--- src/rtl/pe_in_sequencer.sv ---
`default_nettype none
// ============================================================================
//  Module   : pe_in_sequencer (with package pe_pkg)
//  Purpose  : Feeds the PE pipeline input packet. A weight stream is written
//             into the per-lane weight buffers (LOAD). An activation-vector
//             stream is then replayed against those weights (STREAM), with
//             the final beat tagged CNN_FIN. INVALID is held while the
//             pipeline drains (DRAIN), and done pulses once at the end.
//
//  Ports    : clk, reset       - clock, asynchronous active-high reset
//             start, load_w    - start a pass (IDLE only); load weights or
//                                reuse the buffered weights
//             w_valid/w_ready  - weight stream handshake (w_data, w_mask)
//             a_valid/a_ready  - activation stream handshake (a_data)
//             pe_state, a_out  - registered PE packet fields
//             rdb_addr         - weight buffer read address
//             wrb, wrb_addr,
//             wrb_data         - weight buffer write port
//             busy, done       - pass in progress / end-of-pass pulse
//
//  Revision : 1.0 - initial release
// ============================================================================

package pe_pkg;
    // Packet qualifier consumed by the PE pipeline.
    typedef enum logic [1:0] {
        INVALID = 2'd0,
        VALID   = 2'd1,
        CNN_FIN = 2'd2
    } pe_state_t;
endpackage

module pe_in_sequencer
    import pe_pkg::*;
#(
    parameter int unsigned DATA_WID   = 8,
    parameter int unsigned MUL_NUM    = 4,
    parameter int unsigned ADDR_B     = 4,
    parameter int unsigned KERNEL_LEN = 9,   // legal range 1 .. 2**ADDR_B
    parameter int unsigned DRAIN_CYC  = 4    // must be at least 1
) (
    input  logic                          clk,
    input  logic                          reset,
    input  logic                          start,
    input  logic                          load_w,
    input  logic                          w_valid,
    input  logic [DATA_WID-1:0]           w_data,
    input  logic [MUL_NUM-1:0]            w_mask,
    output logic                          w_ready,
    input  logic                          a_valid,
    input  logic [MUL_NUM*DATA_WID-1:0]   a_data,
    output logic                          a_ready,
    output pe_state_t                     pe_state,
    output logic [MUL_NUM*DATA_WID-1:0]   a_out,
    output logic [DATA_WID-1:0]           wrb_data,
    output logic [ADDR_B-1:0]             wrb_addr,
    output logic [MUL_NUM-1:0]            wrb,
    output logic [ADDR_B-1:0]             rdb_addr,
    output logic                          busy,
    output logic                          done
);

    // ------------------------------------------------------------------------
    // Constants
    // ------------------------------------------------------------------------
    // The tap counter is one bit wider than the buffer address so that a
    // full-depth kernel (KERNEL_LEN == 2**ADDR_B) terminates on its compare
    // value rather than relying on a wrap.
    localparam int unsigned      CNT_W    = ADDR_B + 1;
    localparam logic [CNT_W-1:0] CNT_LAST = CNT_W'(KERNEL_LEN - 1);

    // DRAIN lasts DRAIN_CYC INVALID output cycles plus the cycle that carries
    // the final beat out of the output register, so the drain counter runs
    // 0 .. DRAIN_CYC. done is registered one cycle before the exit so that it
    // is visible while the FSM is still in DRAIN (a start seen together with
    // done is therefore ignored).
    localparam int unsigned        DRN_W      = $clog2(DRAIN_CYC + 1);
    localparam logic [DRN_W-1:0]   DRN_DONE   = DRN_W'(DRAIN_CYC - 1);
    localparam logic [DRN_W-1:0]   DRN_LAST   = DRN_W'(DRAIN_CYC);

    typedef enum logic [1:0] {
        ST_IDLE   = 2'd0,
        ST_LOAD   = 2'd1,
        ST_STREAM = 2'd2,
        ST_DRAIN  = 2'd3
    } state_t;

    // ------------------------------------------------------------------------
    // State and output registers
    // ------------------------------------------------------------------------
    state_t                          state_q,    state_d;
    logic [CNT_W-1:0]                cnt_q,      cnt_d;
    logic [DRN_W-1:0]                drain_q,    drain_d;
    pe_state_t                       pe_state_q, pe_state_d;
    logic [MUL_NUM*DATA_WID-1:0]     a_out_q,    a_out_d;
    logic [DATA_WID-1:0]             wrb_data_q, wrb_data_d;
    logic [ADDR_B-1:0]               wrb_addr_q, wrb_addr_d;
    logic [MUL_NUM-1:0]              wrb_q,      wrb_d;
    logic [ADDR_B-1:0]               rdb_addr_q, rdb_addr_d;
    logic                            busy_q,     busy_d;
    logic                            done_q,     done_d;

    // Ready signals decode from the state register only, so there is no
    // combinational path from either valid to either ready.
    logic in_load;
    logic in_stream;
    logic w_fire;
    logic a_fire;
    logic cnt_at_last;

    assign in_load     = (state_q == ST_LOAD);
    assign in_stream   = (state_q == ST_STREAM);
    assign w_fire      = w_valid && in_load;
    assign a_fire      = a_valid && in_stream;
    assign cnt_at_last = (cnt_q == CNT_LAST);

    // ------------------------------------------------------------------------
    // Next-state / next-output logic
    // ------------------------------------------------------------------------
    always_comb begin
        // Defaults: data/address fields hold, strobes and qualifiers drop.
        state_d    = state_q;
        cnt_d      = cnt_q;
        drain_d    = drain_q;
        a_out_d    = a_out_q;
        wrb_data_d = wrb_data_q;
        wrb_addr_d = wrb_addr_q;
        rdb_addr_d = rdb_addr_q;
        wrb_d      = '0;
        pe_state_d = INVALID;
        done_d     = 1'b0;

        unique case (state_q)
            ST_IDLE: begin
                cnt_d   = '0;
                drain_d = '0;
                if (start) begin
                    state_d = load_w ? ST_LOAD : ST_STREAM;
                end
            end

            ST_LOAD: begin
                if (w_fire) begin
                    wrb_data_d = w_data;
                    wrb_d      = w_mask;
                    wrb_addr_d = cnt_q[ADDR_B-1:0];
                    if (cnt_at_last) begin
                        cnt_d   = '0;
                        state_d = ST_STREAM;
                    end else begin
                        cnt_d = cnt_q + 1'b1;
                    end
                end
            end

            ST_STREAM: begin
                if (a_fire) begin
                    a_out_d    = a_data;
                    rdb_addr_d = cnt_q[ADDR_B-1:0];
                    if (cnt_at_last) begin
                        pe_state_d = CNN_FIN;
                        cnt_d      = '0;
                        drain_d    = '0;
                        state_d    = ST_DRAIN;
                    end else begin
                        pe_state_d = VALID;
                        cnt_d      = cnt_q + 1'b1;
                    end
                end
            end

            ST_DRAIN: begin
                a_out_d    = '0;
                rdb_addr_d = '0;
                if (drain_q == DRN_LAST) begin
                    state_d = ST_IDLE;
                end else begin
                    drain_d = drain_q + 1'b1;
                    done_d  = (drain_q == DRN_DONE);
                end
            end

            default: begin
                state_d = ST_IDLE;
            end
        endcase

        busy_d = (state_d != ST_IDLE);
    end

    // ------------------------------------------------------------------------
    // Registers
    // ------------------------------------------------------------------------
    always_ff @(posedge clk or posedge reset) begin
        if (reset) begin
            state_q    <= ST_IDLE;
            cnt_q      <= '0;
            drain_q    <= '0;
            pe_state_q <= INVALID;
            a_out_q    <= '0;
            wrb_data_q <= '0;
            wrb_addr_q <= '0;
            wrb_q      <= '0;
            rdb_addr_q <= '0;
            busy_q     <= 1'b0;
            done_q     <= 1'b0;
        end else begin
            state_q    <= state_d;
            cnt_q      <= cnt_d;
            drain_q    <= drain_d;
            pe_state_q <= pe_state_d;
            a_out_q    <= a_out_d;
            wrb_data_q <= wrb_data_d;
            wrb_addr_q <= wrb_addr_d;
            wrb_q      <= wrb_d;
            rdb_addr_q <= rdb_addr_d;
            busy_q     <= busy_d;
            done_q     <= done_d;
        end
    end

    // ------------------------------------------------------------------------
    // Outputs
    // ------------------------------------------------------------------------
    assign w_ready  = in_load;
    assign a_ready  = in_stream;
    assign pe_state = pe_state_q;
    assign a_out    = a_out_q;
    assign wrb_data = wrb_data_q;
    assign wrb_addr = wrb_addr_q;
    assign wrb      = wrb_q;
    assign rdb_addr = rdb_addr_q;
    assign busy     = busy_q;
    assign done     = done_q;

endmodule

`default_nettype wire

--- config.mk ---
export PLATFORM = asap7
export DESIGN_NAME = pe_in_sequencer
export DESIGN_NICKNAME = d
export VERILOG_FILES = /design/src/rtl/pe_in_sequencer.sv
export SDC_FILE = /design/constraint.sdc
export NUM_CORES = 1
export LEC_CHECK = 0
export BUFFER_PORTS_ARGS = -buffer_cell BUFx2_ASAP7_75t_R
export CAP_MARGIN = 15
export CORE_AREA = 1 1 10.8 11
export CORNER = BC
export CTS_BUF_LIST = BUFx16f_ASAP7_75t_R
export DETAILED_ROUTE_END_ITERATION = 7
export DIE_AREA = 0 0 11.8 12
export MAX_ROUTING_LAYER = M5
export PLACE_DENSITY = 0.79
export SLEW_MARGIN = 15
export SYNTH_ARGS = -nofsm -noshare
export SYNTH_HDL_FRONTEND = slang
export SYNTH_SLANG_ARGS = --single-unit
--- constraint.sdc ---
# times in ps, capacitances in fF
create_clock -name clk -period 230 [get_ports clk]
set_clock_uncertainty 5 [all_clocks]
set_input_delay 34.5 -clock clk [delete_from_list [all_inputs] [get_ports clk]]
set_output_delay 34.5 -clock clk [all_outputs]
set_load 1 [all_outputs]
==> results of run 1 <==
==> per-layer routing <==
layer | global-route usage, % | part of all wire (%) | vias up
M7 | - | 0 | -
M5 | 3.88 | 7.6 | 0
M6 | - | 0 | 0
M3 | 14.0 | 47 | 202
M1 | - | - | 1173
M4 | 3.58 | 11 | 65
M2 | 16.6 | 34 | 1698
==> cell type report <==
type	instances	area share, %
flip-flops and latches	66	43.6
multi-input cells	116	22.1
repair buffers	113	14.7
inverters	68	5.24
clock buffers	9	5.03
tie cells	66	5.03
well taps	72	3.66
clock inverters	6	0.585
==> Yosys cell counts (2+ instances only) <==
cell type	n
AND2x2	12
OAI21x1	4
AND3x1	3
AO32x1	37
AND4x1	2
DFFASRHQNx1	66
NAND2x1	7
AO21x1	5
BUFx6f	4
OR4x1	3
NOR2x1	2
OA21x2	13
OR5x1	2
OR3x1	3
BUFx2	12
INVx1	67
OR2x2	8
OA31x2	3
==> through the flow <==
stage	setup slack (ps)	hold slack, ps
6_report	11.6	6.24
3_5_place_dp	25.2	41.4
2_1_floorplan	61.9	31.8
4_1_cts	13.0	5.24
3_3_place_gp	30.4	41.1
5_1_grt	6.52	5.52
==> cells by family (layout without fill, tap and decap cells) <==
logic type	count (synthesis)	count (layout)
AO/OA/AOI/OAI	68	68
flip-flops	66	66
other	1	66
AND/OR/NAND/NOR	46	46
XOR/XNOR	2	2
buffers and inverters	84	196
==> worst register-to-register path: cells and delay by family, from the launching register on <==
kind | cells | stage delay (ps)
AOI/OAI and AO/OA | 2 | 117
buffers and inverters | 1 | 18
DFF | 1 | 54
==> final timing paths <==
kind	endpoint	slack [ps]
setup / recovery	a_ready	12
hold / removal	a_out[22]	6
setup reg to reg	a_out[3]	21
hold reg to reg	a_out[9]	41
max in group asynchronous	a_out[27]	140
min in group asynchronous	wrb[1]	9
==> power breakdown <==
part	switching, W	total, W	internal (W)
logic	0.000393	0.000774	0.000380
registers	0.0000801	0.000680	0.000600
clock network	0.000189	0.000551	0.000361
==> layout by cell type (no fill, tap or decap), types with 2 or more instances in the layout <==
cell / netlist / layout
OA21x2: 13 / 13
OR3x1: 3 / 3
INVx1: 67 / 68
INVx2: 1 / 5
OR4x1: 3 / 3
AND4x1: 2 / 2
AND3x1: 3 / 3
AO21x1: 5 / 5
AO32x1: 37 / 37
BUFx3: 0 / 4
OA31x2: 3 / 3
BUFx6f: 4 / 2
BUFx16f: 0 / 9
DFFASRHQNx1: 66 / 66
NOR2x1: 2 / 2
OAI21x1: 4 / 4
TIEHIx1: 1 / 66
BUFx2: 12 / 107
NAND2x1: 7 / 7
OR5x1: 2 / 2
AND2x2: 12 / 12
OR2x2: 8 / 8
==> registers in the layout, summed over array words and instances, names as in the netlist <==
signal / cells
drain_q: 3
busy: 1
rdb_addr: 4
done: 1
wrb_data: 8
pe_state: 2
wrb_addr: 4
a_out: 32
wrb: 4
cnt_q: 5
state_q: 2
==> timing repair <==
action	CTS	global route
setup endpoints to repair	1	0
setup buffers	1	0
hold endpoints to repair	0	0
==> reports/qor.yml, run 1 <==
setup_path:
  path_delay_family: "flip-flops"
  arrival_ps: 179
  reg2reg_depth: 3
  regToRegStartpoint: "state_q[0]"
  crit_cells: 3
  crit_slowest_cell: "DFFASRHQNx1"
  worstPathMaxFanout: 22
  cp-end-kind: "primary output"
  cpPeakStageDelay_ps: 54
  crit_chain: "BUFx3 > AND2x2 > BUFx2"
  crit_path_start: "state_q[0]"
  cp.buffers_inverters: 2
  startpoint_type: "register"
  path_class: "reg -> out"
  critPathRequiredTime_ps: 191
drt:
  wl_m4_um: 93
  routed_wl_um: 871
  drtPass1Iterations: 4
  vias: 3138
  routedWlPerCell_um: 1.69
  wl_m2_um: 297
  first_iter_violations: 147
  routed_via_density: 6.08
  antenna_left: 0
  m3_length_um: 413
  drc: 0
floorplan:
  die_height_um: 12
  io_pins: 108
  start_util_pct: 44.4
  fp.dieW_um: 11.8
  core_area_sq_um: 95.0
  die-area_sq_um: 142
  fp-row-count: 36
timing:
  period_share_pct: 95.0
  max_freq_ghz: 4.58
  hold_viol: 0
  slew_headroom_pct: 50.4
  slew_violations: 0
  rsz0062_at_grt: "false"
  finalSetupViolCount: 0
  finalSetupTns_ps: 0
  period_needed_ps: 218
  worst_pin_slew_ps: 159
placed_design:
  place_area_sq_um: 54.0
  globalplace.congestion: 0.568
  dp_hpwl_um: 641
  dp.cells: 500
  portBuffers: 107
power:
  power_w: 0.00200
  vdd_drop_max_mv: 8.51
  power_density_mw_per_mm2: 35000
  p_leak_nw: 25.7
cells_and_area:
  nNetsFinal: 490
  diodes: 0
  final_core_util_pct: 60.4
  areaGrowthSynthToFinish_pct: 35.9
  drive_gt1_share_pct: 38.5
  seq_area_sq_um: 25.0
  stdcell_area_sq_um: 57.3
  multi_input_area_sq_um: 12.7
  final_cells: 516
  n_fill_cell: 530
yosys:
  synth_comb_area_leader: "compound AO/OA/AOI/OAI gates"
  synthAdderAreaFrac_pct: 0
  synthArstFlopShare_pct: 100
  ys_ff_latch: 66
  netlist_area_sq_um: 42.2
  ys_warn_count: 1
  synth_ff_type: "DFFASRHQNx1"
  syn_inst: 267
  yosys.area_share.simple_pct: 10.3
  synth_compound_gate_area_share_pct: 19.0
  yosysUniqueCellTypes: 32
  syn_avg_cell_area_sq_um: 0.158
  synth_area_leaders: "DFFASRHQNx1 (59%), AO32x1 (10%), INVx1 (6.9%), OA21x2 (3.1%), AND2x2 (2.5%)"
  synth.largest_area_cell: "DFFASRHQNx1"
  synth_top_area_share_pct: 59.3
  ys_seq_area_share_pct: 59.3
  synth-xor-area-share_pct: 0.795
clock_tree:
  cts_tree: "done"
  cts_resized: 0
  numCtsBuffers: 9
  path_clk_slew_ps: 8
  clock_latency_ps: 38
  ctsHoldBuffers: 0
  cts-root-buf: "BUFx16f"
  clock-sinks: 66
  cts_max_level: 3
  clk_path_buf_depth: 2
grt:
  grt_max_degree: 44
  overflow: 0
  grt_pass1_wl_um: 1400
  globalRouteTotalUtil_pct: 9.96
  grt_pass1_vias: 3009
status:
  outcome: "finished, final reports clean"
hold_path:
  hold_path.class: "in -> reg"
  hold_start: "a_data[22]"
  hold_depth: 2
flow_run:
  max_cap_viol_count: 0
(Power assumes the default switching activity.)
==> inputs of run 2 (changes only) <==
--- a/config.mk
+++ b/config.mk
@@ -6,10 +6,10 @@
 export NUM_CORES = 1
 export LEC_CHECK = 0
 export BUFFER_PORTS_ARGS = -buffer_cell BUFx2_ASAP7_75t_R
-export CAP_MARGIN = 15
+export CAP_MARGIN = 25
 export CORE_AREA = 1 1 10.8 11
 export CORNER = BC
-export CTS_BUF_LIST = BUFx16f_ASAP7_75t_R
+export CTS_BUF_LIST = BUFx2_ASAP7_75t_R BUFx4_ASAP7_75t_R BUFx8_ASAP7_75t_R
 export DETAILED_ROUTE_END_ITERATION = 7
 export DIE_AREA = 0 0 11.8 12
 export MAX_ROUTING_LAYER = M5
==> run 2 against run 1 <==
Effect of this change:
- maximum frequency decreased by 1.7%
- clock power fell by 58%
- final area grew 1.3%
- flip-flop and latch count unchanged
- global-route usage grew 0.44 points
- combinational power up 3.0%
- first-iteration DRC count fell by 14%
- total power shrank 15%
- critical path type unchanged
- largest cell class unchanged
==> reports/qor.yml, run 2 (synthesis gave the netlist of run 1 again) <==
status:
  outcome: "finished, final reports clean"
power:
  internal-power_w: 0.00107  # -20%
  p_leak_nw: 25.0  # -2.7%
  vdd_drop_max_mv: 7.72  # -9.2%
  power_frac_clock_pct: 13.6  # -14 points
  power_density_mw_per_mm2: 29300  # -16%
  switching_share_pct: 36.8  # +3.7 points
  power_w: 0.00170  # -15%
  power_frac_comb_pct: 46.9  # +8.3 points
  p_seq_share_pct: 39.5  # +5.6 points
  switchingPower_w: 0.000625  # -5.7%
cells_and_area:
  nNetsFinal: 528  # +7.8%
  areaGrowthSynthToFinish_pct: 37.7
  final_common_cell: "BUFx2"
  diodes: 0  # unchanged
  final_cells: 554  # +7.4%
  drive_gt1_share_pct: 43.8  # +5.3 points
  layout_common_cells: "BUFx2 (155), INVx1 (66), DFFASRHQNx1 (66), TIEHIx1 (66), AO32x1 (37)"
  largest_reg_flops: 32  # unchanged
setup_path:
  path_delay_family: "flip-flops"
  arrival_ps: 183  # +4 ps
  critPathRequiredTime_ps: 191  # about the same
  worstPathMaxFanout: 22  # unchanged
  crit_chain: "BUFx3 > AND2x2 > BUFx2"
  cp.buffers_inverters: 2  # unchanged
  startpoint_type: "register"
  cp-end-kind: "primary output"
  path_class: "reg -> out"
  crit_slowest_cell: "DFFASRHQNx1"
  cpPeakStageDelay_ps: 53  # -2 ps
timing:
  rsz0062_at_grt: "false"
  slew_violations: 0  # unchanged
  slew_headroom_pct: 50.4  # about the same
  hold_viol: 0  # unchanged
  finalSetupViolCount: 0  # unchanged
  max_freq_ghz: 4.50  # -1.7%
  worst_pin_slew_ps: 159  # -0.0860 ps
  postLayoutSetupSlackWorst_ps: 7.80  # -3.75 ps
  period_share_pct: 96.6  # +1.6 points
  finalSetupTns_ps: 0  # unchanged
  period_needed_ps: 222  # +3.75 ps
flow_run:
  max_cap_viol_count: 0  # unchanged
grt:
  grt_pass1_wl_um: 1470  # +4.9%
  globalRouteTotalUtil_pct: 10.4  # +0.44 points
  grt_max_degree: 44  # unchanged
  grt_pass1_vias: 3168  # +5.3%
  overflow: 0  # unchanged
clock_tree:
  numCtsBuffers: 9  # unchanged
  clock_latency_ps: 44  # +6 ps
  path_clk_slew_ps: 23  # +15 ps
  cts_max_level: 3  # unchanged
  cts_resized: 0  # unchanged
  clock-sinks: 66  # unchanged
  cts_tree: "done"
  clk_path_buf_depth: 2  # unchanged
  cts-root-buf: "BUFx2"
placed_design:
  globalplace.congestion: 0.568  # unchanged
  dp_hpwl_um: 641  # unchanged
  place_ws_ps: 25.2  # unchanged
  dp.cells: 500  # unchanged
  portBuffers: 107  # unchanged
floorplan:
  fp-row-count: 36  # unchanged
  start_util_pct: 44.4  # unchanged
  die_height_um: 12  # unchanged
  die-area_sq_um: 142  # unchanged
  io_pins: 108  # unchanged
  core_area_sq_um: 95.0  # unchanged
  fp.dieW_um: 11.8  # unchanged
drt:
  vias: 3271  # +4.2%
  drc: 0  # unchanged
  routed_via_density: 5.90  # -2.9%
  routedWlPerCell_um: 1.63  # -3.4%
  drtPass1Iterations: 4  # unchanged
  first_iter_violations: 127  # -14%
  antenna_left: 0  # unchanged
  routed_wl_um: 903  # +3.7%
hold_path:
  hold_path.class: "in -> reg"
run 2: cell count changes in the layout (fill, tap and decap cells not counted), sizes merged:
cell  delta
BUF     +41
INV      -3
run 2: stage by stage:
| step | util, % | hold WS [ps] | cell area [sq um] |
|---|---|---|---|
| final | 61.1 | 6.28 | 58.1 |
| after global routing | 61.1 | 3.08 | 58.1 |
| after CTS | 61.0 | 4.93 | 58.0 |
| after detailed placement | 56.9 | 41.4 | 54.0 |
| after global placement | 56.9 | 41.1 | 54.0 |
| after floorplan | - | 31.8 | 45.0 |
run 2: power groups by stage:
stage / clock network, W / registers, W / logic (W)
after floorplan: 0 / 0.000663 / 0.000594
after global placement: 0 / 0.000689 / 0.000759
after detailed placement: 0 / 0.000692 / 0.000768
after CTS: 0.000235 / 0.000673 / 0.000794
after global routing: 0.000248 / 0.000679 / 0.000841
final: 0.000232 / 0.000671 / 0.000797
run 2: routing by layer:
layer  up-vias  GRT usage (%)  wire [um]  share of wire [%]
M1        1249              -          -                  -
M2        1753           17.0        303                 34
M3         206           15.3        439                 49
M4          63           3.66         97                 11
M5           0           3.57         62                6.9
M6           0              -          0                  0
M7           -              -          0                  0
run 2: repair_timing:
item	in CTS	in global routing
hold buffers	37	0
setup buffers	1	1
setup endpoints to repair	1	1
endpoints found under the hold margin	51	0
gates cloned	0	0
run 2: tightest hold or removal path: stages:
cell    delay [ps]
BUFx2           10
BUFx2           12
AND2x2          13
run 2: final cells by class:
cell class	instances	area, sq um
fillers	519	36.9
well taps	72	2.10
flip-flops and latches	66	25.0
repair buffers	151	11.2
inverters	68	3.00
multi-input cells	116	12.7
clock inverters	3	0.190
tie cells	66	2.89
clock buffers	12	0.977
run 2: final timing paths:
| path | startpoint | cells after the start | endpoint | slack (ps) |
|---|---|---|---|---|
| setup / recovery | state_q[0] | 3 | a_ready | 8 |
| hold / removal | w_mask[2] | 3 | wrb[2] | 6 |
| setup reg to reg | state_q[0] | 3 | a_out[3] | 27 |
| hold reg to reg | a_out[23] | 2 | a_out[23] | 41 |
| max in group asynchronous | reset | 4 | done | 138 |
| min in group asynchronous | reset | 3 | wrb[1] | 9 |
==> inputs of run 3 (changes only) <==
--- a/config.mk
+++ b/config.mk
@@ -7,13 +7,13 @@
 export LEC_CHECK = 0
 export BUFFER_PORTS_ARGS = -buffer_cell BUFx2_ASAP7_75t_R
 export CAP_MARGIN = 25
-export CORE_AREA = 1 1 10.8 11
+export CORE_AREA = 1 1 10.1 10.3
 export CORNER = BC
 export CTS_BUF_LIST = BUFx2_ASAP7_75t_R BUFx4_ASAP7_75t_R BUFx8_ASAP7_75t_R
 export DETAILED_ROUTE_END_ITERATION = 7
-export DIE_AREA = 0 0 11.8 12
+export DIE_AREA = 0 0 11.1 11.3
 export MAX_ROUTING_LAYER = M5
-export PLACE_DENSITY = 0.79
+export PLACE_DENSITY = 0.88
 export SLEW_MARGIN = 15
 export SYNTH_ARGS = -nofsm -noshare
 export SYNTH_HDL_FRONTEND = slang
==> run 3 against run 2 <==
Effect of this change:
- setup slack gained 9.9 ps
- clock-buffer cell count is the same
- worst hold slack got worse by 0.27 ps
- clock power increased by 19%
- wire length up 1.7%
- flip-flop and latch count unchanged
- via count grew 2.3%
- largest power group unchanged
==> reports/qor.yml, run 3 (synthesis gave the netlist of run 1 again) <==
status:
  outcome: "finished, final reports clean"
drt:
  routed_via_density: 6.08  # +3.0%
  antenna_left: 0  # unchanged
  drc: 0  # unchanged
  routed_wl_um: 918  # +1.7%
  drtPass1Iterations: 4  # unchanged
  first_iter_violations: 124  # -2.4%
  routedWlPerCell_um: 1.67  # +2.4%
  vias: 3346  # +2.3%
setup_path:
  critPathRequiredTime_ps: 191  # about the same
  arrival_ps: 173  # -10 ps
  crit_chain: "AND2x2 > BUFx2"
  startpoint_type: "register"
  path_delay_family: "flip-flops"
  worstPathMaxFanout: 23  # +4.5%
  cpPeakStageDelay_ps: 58  # +6 ps
  crit_slowest_cell: "DFFASRHQNx1"
  cp-end-kind: "primary output"
  cp.buffers_inverters: 1  # -1
  path_class: "reg -> out"
cells_and_area:
  diodes: 0  # unchanged
  areaGrowthSynthToFinish_pct: 37.9
  seq_area_sq_um: 25.0  # unchanged
  nNetsFinal: 527  # -0.19%
  final_cells: 550  # -0.72%
  final_common_cell: "BUFx2"
  final_core_util_pct: 69.9  # +8.7 points
  largest_reg_flops: 32  # unchanged
  layout_common_cells: "BUFx2 (153), INVx1 (66), DFFASRHQNx1 (66), TIEHIx1 (66), AO32x1 (37)"
  multi_input_area_sq_um: 12.7  # unchanged
  drive_gt1_share_pct: 43.8  # unchanged
  n_fill_cell: 427  # -18%
power:
  power_density_mw_per_mm2: 29900  # +2.2%
  vdd_drop_max_mv: 7.86  # +1.8%
  power_w: 0.00174  # +2.4%
  p_leak_nw: 25.2  # +0.94%
grt:
  globalRouteTotalUtil_pct: 12.1  # +1.7 points
  grt_pass1_vias: 3383  # +6.8%
  overflow: 0  # unchanged
  grt_max_degree: 46  # +4.5%
  grt_pass1_wl_um: 1490  # +1.3%
clock_tree:
  cts-root-buf: "BUFx2"
  cts_max_level: 3  # unchanged
  path_clk_slew_ps: 25  # about the same
  clock_latency_ps: 45  # about the same
  clk_path_buf_depth: 2  # unchanged
  numCtsBuffers: 9  # unchanged
  cts_tree: "done"
  clock-sinks: 66  # unchanged
  cts_resized: 0  # unchanged
timing:
  postLayoutSetupSlackWorst_ps: 17.7  # +9.88 ps
  slew_headroom_pct: 53.5  # +3.1 points
  worst_pin_slew_ps: 149  # -9.81 ps
  finalSetupViolCount: 0  # unchanged
  slew_violations: 0  # unchanged
  hold_viol: 0  # unchanged
  max_freq_ghz: 4.71  # +4.7%
  period_share_pct: 92.3  # -4.3 points
  finalSetupTns_ps: 0  # unchanged
  period_needed_ps: 212  # -9.88 ps
  rsz0062_at_grt: "false"
floorplan:
  fp.dieW_um: 11.1  # -5.9%
  die-area_sq_um: 125  # -11%
  core_area_sq_um: 83.3  # -12%
  start_util_pct: 50.6  # +6.2 points
  fp-row-count: 34  # -5.6%
  die_height_um: 11.3  # -5.8%
  io_pins: 108  # unchanged
hold_path:
  hold_path.class: "in -> reg"
placed_design:
  place_ws_ps: 27.1  # +1.99 ps
  dp_hpwl_um: 646  # +0.76%
  dp.cells: 496  # -0.80%
  globalplace.congestion: 0.575  # +1.2%
  portBuffers: 107  # unchanged
flow_run:
  max_cap_viol_count: 0  # unchanged
[run 3: cell types whose count changed in the layout (fill, tap and decap cells not counted)]
cell	before	now
BUFx2	155	153
INVx5	0	1
BUFx3	5	4
BUFx8	1	3
[run 3: final cells by class]
cell class / count / area share [%]
timing repair buffer: 150 / 19.1
clock buffer: 12 / 2.03
tap: 68 / 3.41
sequential: 66 / 43.0
tie: 66 / 4.96
multi-input combinational: 116 / 21.8
clock inverter: 4 / 0.501
inverter: 68 / 5.16
[run 3: metal layers]
| layer | wire length [um] | global-route usage (%) | up-vias |
|---|---|---|---|
| M1 | - | - | 1248 |
| M2 | 293 | 18.3 | 1769 |
| M3 | 463 | 19.8 | 265 |
| M4 | 107 | 3.55 | 64 |
| M5 | 53 | 3.72 | 0 |
| M6 | 0 | - | 0 |
| M7 | 0 | - | - |
[run 3: where the power goes]
| part | internal, W | total, W | switching [W] |
|---|---|---|---|
| registers | 0.000592 | 0.000673 | 0.0000806 |
| clock network | 0.000119 | 0.000276 | 0.000157 |
| logic | 0.000390 | 0.000792 | 0.000401 |
[run 3: path summary, 6_finish.rpt]
| path | startpoint | to | slack, ps | depth (start not counted) |
|---|---|---|---|---|
| worst min register to register | a_out[24] | a_out[24] | 42 | 2 |
| min in group asynchronous | reset | a_out[0] | 7 | 3 |
| worst min-delay path | w_mask[0] | wrb[0] | 6 | 3 |
| worst max-delay path | state_q[0] | a_ready | 18 | 2 |
| max in group asynchronous | reset | wrb[1] | 146 | 4 |
| worst max register to register | state_q[0] | a_out[3] | 22 | 3 |
[run 3: what timing repair did]
item / CTS / global route
hold buffers: 37 / 0
setup buffers: 1 / 0
endpoints found under the hold margin: 57 / 0
setup endpoints to repair: 1 / 0
[run 3: tightest hold or removal path, delay by kind of cell]
family        cells  cell delay, ps
simple gates      1              13
buf+inv           2              23
[run 3: per-stage QoR]
| stage | hold WS (ps) | area (sq um) |
|---|---|---|
| finish | 6.02 | 58.2 |
| global route | 3.22 | 58.2 |
| CTS | 5.06 | 58.2 |
| detailed placement | 41.3 | 53.9 |
| global placement | 41.0 | 53.9 |
| floorplan | 31.8 | 45.0 |
